## src/rtl/decompress_matrix.sv

```systemverilog
// Block-floating-point decompressor: 16 complex OW-bit mantissas -> IW-bit samples, 3-clk latency.
// Optional macro DECOMP_ROUND_EN fills bit n-1 with 1 (midpoint reconstruction).
module decompress_matrix #(
  parameter int unsigned IW    = 40,
  parameter int unsigned OW    = 16,
  parameter int unsigned LEN_W = 11
) (
  input  logic                    clk,
  input  logic                    rst,
  input  logic                    i_sel,
  input  logic                    i_sop,
  input  logic                    i_eop,
  input  logic                    i_vld,
  input  logic [15:0][OW-1:0]     i_din_re,
  input  logic [15:0][OW-1:0]     i_din_im,
  input  logic [4:0]              i_shift,
  input  logic [6:0]              i_slot_idx,
  input  logic [3:0]              i_symb_idx,
  input  logic [8:0]              i_prb_idx,
  input  logic [3:0]              i_ch_type,
  input  logic [7:0]              i_info,
  output logic                    o_sel,
  output logic                    o_sop,
  output logic                    o_eop,
  output logic                    o_vld,
  output logic [15:0][IW-1:0]     o_dout_re,
  output logic [15:0][IW-1:0]     o_dout_im,
  output logic [6:0]              o_slot_idx,
  output logic [3:0]              o_symb_idx,
  output logic [8:0]              o_prb_idx,
  output logic [3:0]              o_type,
  output logic [7:0]              o_info,
  output logic [LEN_W-1:0]        o_blk_len,
  output logic                    o_err_frame,
  output logic                    o_err_shift
);

  localparam int unsigned DIFF = IW - OW;
  localparam int unsigned NW   = $clog2(IW + 1);

  typedef enum logic {IDLE, PKT} state_t;
  state_t state, state_nx;

  logic             beat_ok, frame_err, start, shift_bad;
  logic [NW-1:0]    n_sop, n_lat, n_use;
  logic [LEN_W-1:0] cnt, cnt_nx;

  // Stage 1
  logic                s1_vld, s1_sop, s1_eop, s1_sel, s1_ef, s1_es;
  logic [NW-1:0]       s1_n;
  logic [15:0][OW-1:0] s1_re, s1_im;
  logic [LEN_W-1:0]    s1_len;
  logic [6:0]          s1_slot;
  logic [3:0]          s1_symb, s1_type;
  logic [8:0]          s1_prb;
  logic [7:0]          s1_info;

  // Stage 2
  logic                s2_vld, s2_sop, s2_eop, s2_sel, s2_ef, s2_es;
  logic [15:0][IW-1:0] shf_re, shf_im, s2_re, s2_im;
  logic [IW-1:0]       rnd;
  logic [LEN_W-1:0]    s2_len;
  logic [6:0]          s2_slot;
  logic [3:0]          s2_symb, s2_type;
  logic [8:0]          s2_prb;
  logic [7:0]          s2_info;

  always_ff @(posedge clk) begin
    if (rst) state <= IDLE;
    else     state <= state_nx;
  end

  always_comb begin
    state_nx = state;
    case (state)
      IDLE: if (i_vld && i_sop && !i_eop) state_nx = PKT;
      PKT:  if (i_vld && i_eop)           state_nx = IDLE;
      default: state_nx = IDLE;
    endcase
  end

  always_comb begin
    start     = i_vld && i_sop;
    beat_ok   = i_vld && (i_sop || state == PKT);
    frame_err = i_vld && ((state == IDLE) ? !i_sop : i_sop);
  end

  always_comb begin
    shift_bad = 32'(i_shift) > DIFF;
    n_sop     = shift_bad ? '0 : NW'(DIFF - 32'(i_shift));
    n_use     = start ? n_sop : n_lat;
    if (start)
      cnt_nx = LEN_W'(1);
    else if (beat_ok)
      cnt_nx = (cnt == '1) ? cnt : cnt + LEN_W'(1);
    else
      cnt_nx = cnt;
  end

  always_ff @(posedge clk) begin
    if (rst) begin
      n_lat  <= '0;
      cnt    <= '0;
      s1_vld <= 1'b0; s1_sop <= 1'b0; s1_eop <= 1'b0; s1_sel <= 1'b0;
      s1_ef  <= 1'b0; s1_es  <= 1'b0; s1_n   <= '0;
      s1_re  <= '0;   s1_im  <= '0;   s1_len <= '0;
      s1_slot <= '0; s1_symb <= '0; s1_prb <= '0; s1_type <= '0; s1_info <= '0;
    end else begin
      if (start) begin
        n_lat   <= n_sop;
        s1_slot <= i_slot_idx;
        s1_symb <= i_symb_idx;
        s1_prb  <= i_prb_idx;
        s1_type <= i_ch_type;
        s1_info <= i_info;
      end
      cnt    <= cnt_nx;
      s1_vld <= beat_ok;
      s1_sop <= start;
      s1_eop <= beat_ok && i_eop;
      s1_sel <= i_sel;
      s1_ef  <= frame_err;
      s1_es  <= start && shift_bad;
      s1_n   <= n_use;
      s1_re  <= i_din_re;
      s1_im  <= i_din_im;
      s1_len <= cnt_nx;
    end
  end

  always_comb begin
`ifdef DECOMP_ROUND_EN
    rnd = (s1_n != '0) ? (IW'(1) << (s1_n - NW'(1))) : '0;
`else
    rnd = '0;
`endif
    shf_re = '0;
    shf_im = '0;
    for (int unsigned c = 0; c < 16; c++) begin
      shf_re[c] = ({{DIFF{s1_re[c][OW-1]}}, s1_re[c]} << s1_n) | rnd;
      shf_im[c] = ({{DIFF{s1_im[c][OW-1]}}, s1_im[c]} << s1_n) | rnd;
    end
  end

  always_ff @(posedge clk) begin
    if (rst) begin
      s2_vld <= 1'b0; s2_sop <= 1'b0; s2_eop <= 1'b0; s2_sel <= 1'b0;
      s2_ef  <= 1'b0; s2_es  <= 1'b0;
      s2_re  <= '0;   s2_im  <= '0;   s2_len <= '0;
      s2_slot <= '0; s2_symb <= '0; s2_prb <= '0; s2_type <= '0; s2_info <= '0;
    end else begin
      s2_vld  <= s1_vld;  s2_sop  <= s1_sop;  s2_eop  <= s1_eop;  s2_sel <= s1_sel;
      s2_ef   <= s1_ef;   s2_es   <= s1_es;
      s2_re   <= shf_re;  s2_im   <= shf_im;  s2_len  <= s1_len;
      s2_slot <= s1_slot; s2_symb <= s1_symb; s2_prb  <= s1_prb;
      s2_type <= s1_type; s2_info <= s1_info;
    end
  end

  // Metadata outputs move only with o_sop so they hold across the whole packet.
  always_ff @(posedge clk) begin
    if (rst) begin
      o_vld <= 1'b0; o_sop <= 1'b0; o_eop <= 1'b0; o_sel <= 1'b0;
      o_err_frame <= 1'b0; o_err_shift <= 1'b0;
      o_dout_re <= '0; o_dout_im <= '0; o_blk_len <= '0;
      o_slot_idx <= '0; o_symb_idx <= '0; o_prb_idx <= '0; o_type <= '0; o_info <= '0;
    end else begin
      o_vld       <= s2_vld;
      o_sop       <= s2_sop;
      o_eop       <= s2_eop;
      o_sel       <= s2_sel;
      o_err_frame <= s2_ef;
      o_err_shift <= s2_es;
      o_dout_re   <= s2_re;
      o_dout_im   <= s2_im;
      o_blk_len   <= s2_len;
      if (s2_sop) begin
        o_slot_idx <= s2_slot;
        o_symb_idx <= s2_symb;
        o_prb_idx  <= s2_prb;
        o_type     <= s2_type;
        o_info     <= s2_info;
      end
    end
  end

endmodule

```

## config.mk

```make
export PLATFORM = ihp-sg13g2
export DESIGN_NAME = decompress_matrix
export DESIGN_NICKNAME = d
export VERILOG_FILES = /design/src/rtl/decompress_matrix.sv
export SDC_FILE = /design/constraint.sdc
export NUM_CORES = 2
export LEC_CHECK = 0
export ABC_AREA = 0
export BUFFER_PORTS_ARGS = -buffer_cell sg13g2_buf_2
export CORE_MARGIN = 20
export CORE_UTILIZATION = 40
export CTS_CLUSTER_DIAMETER = 200
export DETAILED_ROUTE_END_ITERATION = 7
export SYNTH_ARGS = -nofsm -noshare
export SYNTH_HDL_FRONTEND = slang
export SYNTH_SLANG_ARGS = --single-unit
```

## constraint.sdc

```tcl
create_clock -name clk -period 2.2 [get_ports clk]
set_input_delay 0.22 -clock clk [delete_from_list [all_inputs] [get_ports clk]]
set_output_delay 0.22 -clock clk [all_outputs]
set_load 0.02 [all_outputs]
```

==> flow_metrics.env <==
export IMPL_outcome="finished, violations left"
export IMPL_violations="max-fanout violations"
export IMPL_ant_nets=0
export IMPL_cp_arrival_ns=2.34
export IMPL_synthTopCellsByCount="3,225 x dfrbpq_1, 2,047 x nor2b_1, 1,320 x mux2_1"
export IMPL_die_h_um=867.3
export IMPL_critPathRequiredTime_ns=2.56
export IMPL_layout_nets=20000
export IMPL_fin_crit_ns=1.983
export IMPL_worst_pin_slew_ns=0.5040
export IMPL_crit_chain="buf_1, nand2_1, nor2_1, buf_4, buf_2, buf_2, a22oi_1, o21ai_1"
export IMPL_crit_family="buffers and inverters"
export IMPL_place_area_um2=308500
export IMPL_root_buffer="buf_16"
export IMPL_relSlewSlack_pct=79.90
export IMPL_gp_routability_congestion=0.6713
export IMPL_final_area_um2=343100
export IMPL_min_period_over_period_pct=90.15
export IMPL_clk_pin_slew_ns=0.03
export IMPL_slew_viol_final=0
export IMPL_cts_buffer_depth=4
export IMPL_place_ws_ns=-0.01258
export IMPL_setup_ws_ns=0.2167
export IMPL_cts_htree_levels=6
export IMPL_crit_top_cell="buf_2"
export IMPL_crit_type="reg2reg"
export IMPL_rows=218
export IMPL_slowest_delay_ns=0.29
export IMPL_powerDensity_nw_per_um2=432.5
export IMPL_fmax_mhz=504.2
export IMPL_critPathBufInv=4
export IMPL_slowest_stage="buf_1"
export IMPL_areaGrowthSynthToFinish_pct=25.33
export IMPL_die_area_um2=752300
export IMPL_setup_viol=0
export IMPL_worstPathMaxFanout=8
export IMPL_cts_tree="built"
export IMPL_hold_class="in2reg"
export IMPL_start_util_pct=40.17
export IMPL_vias=122500
export IMPL_drive_gt1_share_pct=15.63
export IMPL_first_pass_iters=6
export IMPL_nFillCells=36730
export IMPL_dp_hpwl_um=756800
export IMPL_port_buffers=1883
export IMPL_finalPower_mw=148.4
export IMPL_drc_errors=0
export IMPL_critPathLaunchType="register"
export IMPL_yosys_top_cells_area="dfrbpq_1 58%, mux2_1 8.7%, nor2b_1 6.8%"
export IMPL_grt_usage_pct=14.99
export IMPL_grt_max_degree=17
export IMPL_finalHoldViolCount=0
export IMPL_yosysMostFrequentCell="dfrbpq_1"
export IMPL_core_region_area_um2=681500
export IMPL_ys_warn_count=1
export IMPL_leakagePower_nw=23650
export IMPL_ioPinCount=1884
export IMPL_cts_made_buffers=474
export IMPL_drv_cap=0
export IMPL_finClkSkew_ns=0.03613
export IMPL_synth_avg_cell_area_um2=20.67
export IMPL_clk_latency_ns=0.54
export IMPL_syn_area_um2=273800
export IMPL_num_tap_cells=0
export IMPL_drv_fanout=6
export IMPL_avgRoutedWirePerCell_um=47.29
export IMPL_drtIter0Drc=11900
export IMPL_yosys_area_top_type="dfrbpq_1"
export IMPL_syn_inst=13240
export IMPL_ys_ff_latch=3225
export IMPL_grt_pass1_vias=119500
export IMPL_synth_top_cell_area_share_pct=57.71
export IMPL_rsz0062_at_grt="false"
export IMPL_grt_overflow=0
export IMPL_synth_ff_type="dfrbpq_1"
export IMPL_die_w_um=867.3
export IMPL_vdd_drop_max_v=0.02713
export IMPL_vias_per_cell=6.277
export IMPL_yosysUniqueCellTypes=39
export IMPL_cts_sinks=3225
export IMPL_grt_pass1_wl_um=1211000
export IMPL_end_kind="register"
export IMPL_wirelength_um=923200
export IMPL_post_cts_setup_buffers=0
export IMPL_synth_seq_area_share_pct=57.71
export IMPL_fin_util_pct=50.35
export IMPL_antenna_found_initial=54
-- flip-flops by register name, indices dropped and copies added, names as in the netlist, 8 cells and up --
| signal | cells |
|---|---|
| s1_re | 256 |
| o_dout_re | 640 |
| s2_prb | 9 |
| o_prb_idx | 9 |
| o_blk_len | 11 |
| s1_info | 8 |
| s2_len | 11 |
| s1_prb | 9 |
| s2_im | 640 |
| o_dout_im | 640 |
| s1_im | 256 |
| o_info | 8 |
| s1_len | 11 |
| s2_re | 640 |
| s2_info | 8 |
-- layer usage --
layer	wire length, um	track usage (%)	up-vias
Metal5	11170	0.4383	-
Metal4	78050	1.926	740
Metal3	430800	25.63	7630
Metal2	403200	32.64	57860
Metal1	-	-	56290
-- per-stage QoR --
stage	hold WS (ns)	instances	TNS, ns
6_report	0.2441	19520	0
5_1_grt	-0.002445	19510	0
4_1_cts	0.00008915	19480	0
3_5_place_dp	0.2480	18300	-0.01258
3_3_place_gp	0.2474	18300	0
2_1_floorplan	0.2464	16470	0
-- cells in the final DEF (no fill, tap or decap), drive strengths merged --
cell type,instances
nor3,115
buf,4222
and2,315
a21o,208
nor2b,2048
and3,34
nand3,300
or3,1
nand4,28
or4,11
a221oi,109
mux4,233
xor2,8
antennanp,29
a21oi,402
nand2b,139
tiehi,3225
a22oi,633
nand2,841
o21ai,589
or2,91
dfrbpq,3225
mux2,1354
inv,102
nor2,574
dlygate4sd3,670
nor4,13
xnor2,2
-- cells by family (layout without fill, tap and decap cells) --
group           after synthesis  in the layout  synth area share [%]
compound gates             1941           1941                 7.437
buf+inv                    1969           4994                 8.418
flops                      3225           3225                 57.71
mux                        1587           1587                 12.24
simple gates               4510           4510                 14.14
xor+xnor                     10             10               0.05302
other cells                   1           3254              0.002651
-- timing repair --
action / CTS / global route
endpoints found under the setup margin: 3 / 18
hold endpoints to repair: 573 / 9
gates resized for setup: 2 / 5
hold buffers: 661 / 9
gates cloned: 0 / 0
-- worst paths after layout --
kind / startpoint / slack, ns / cells past startpoint / endpoint
hold / removal: i_din_re[40] / 0.24 / 3 / s1_re[40]
hold reg to reg: s2_im[411] / 0.25 / 1 / o_dout_im[411]
setup / recovery: s1_n[4] / 0.22 / 8 / s2_im[34]
setup reg to reg: s1_n[4] / 0.22 / 8 / s2_im[34]
-- final cells by class --
type	instances	area, um2	share of cell area, %
clock buffer	519	23520	6.854
sequential	3225	158000	46.04
inverter	99	546.1	0.1592
tie	3225	23410	6.821
clock inverter	3	21.77	0.006345
antenna	29	157.9	0.04600
timing repair buffer	4373	44750	13.04
multi-input combinational	8048	92760	27.03
-- worst reg2reg max path, stage delays in order, from the launching register on --
cell      delay [ns]
dfrbpq_1        0.25
buf_1           0.29
nand2_1         0.13
nor2_1          0.20
buf_4           0.24
buf_2           0.27
buf_2           0.24
a22oi_1         0.10
o21ai_1         0.10
-- report_power, final --
part	total, mW	switching [mW]	internal (mW)
registers	83.9	1.21	82.7
clock network	52.3	18.1	34.2
logic	12.2	7.09	5.15
total	148	26.4	122
Power figures use the tool's default switching activity.
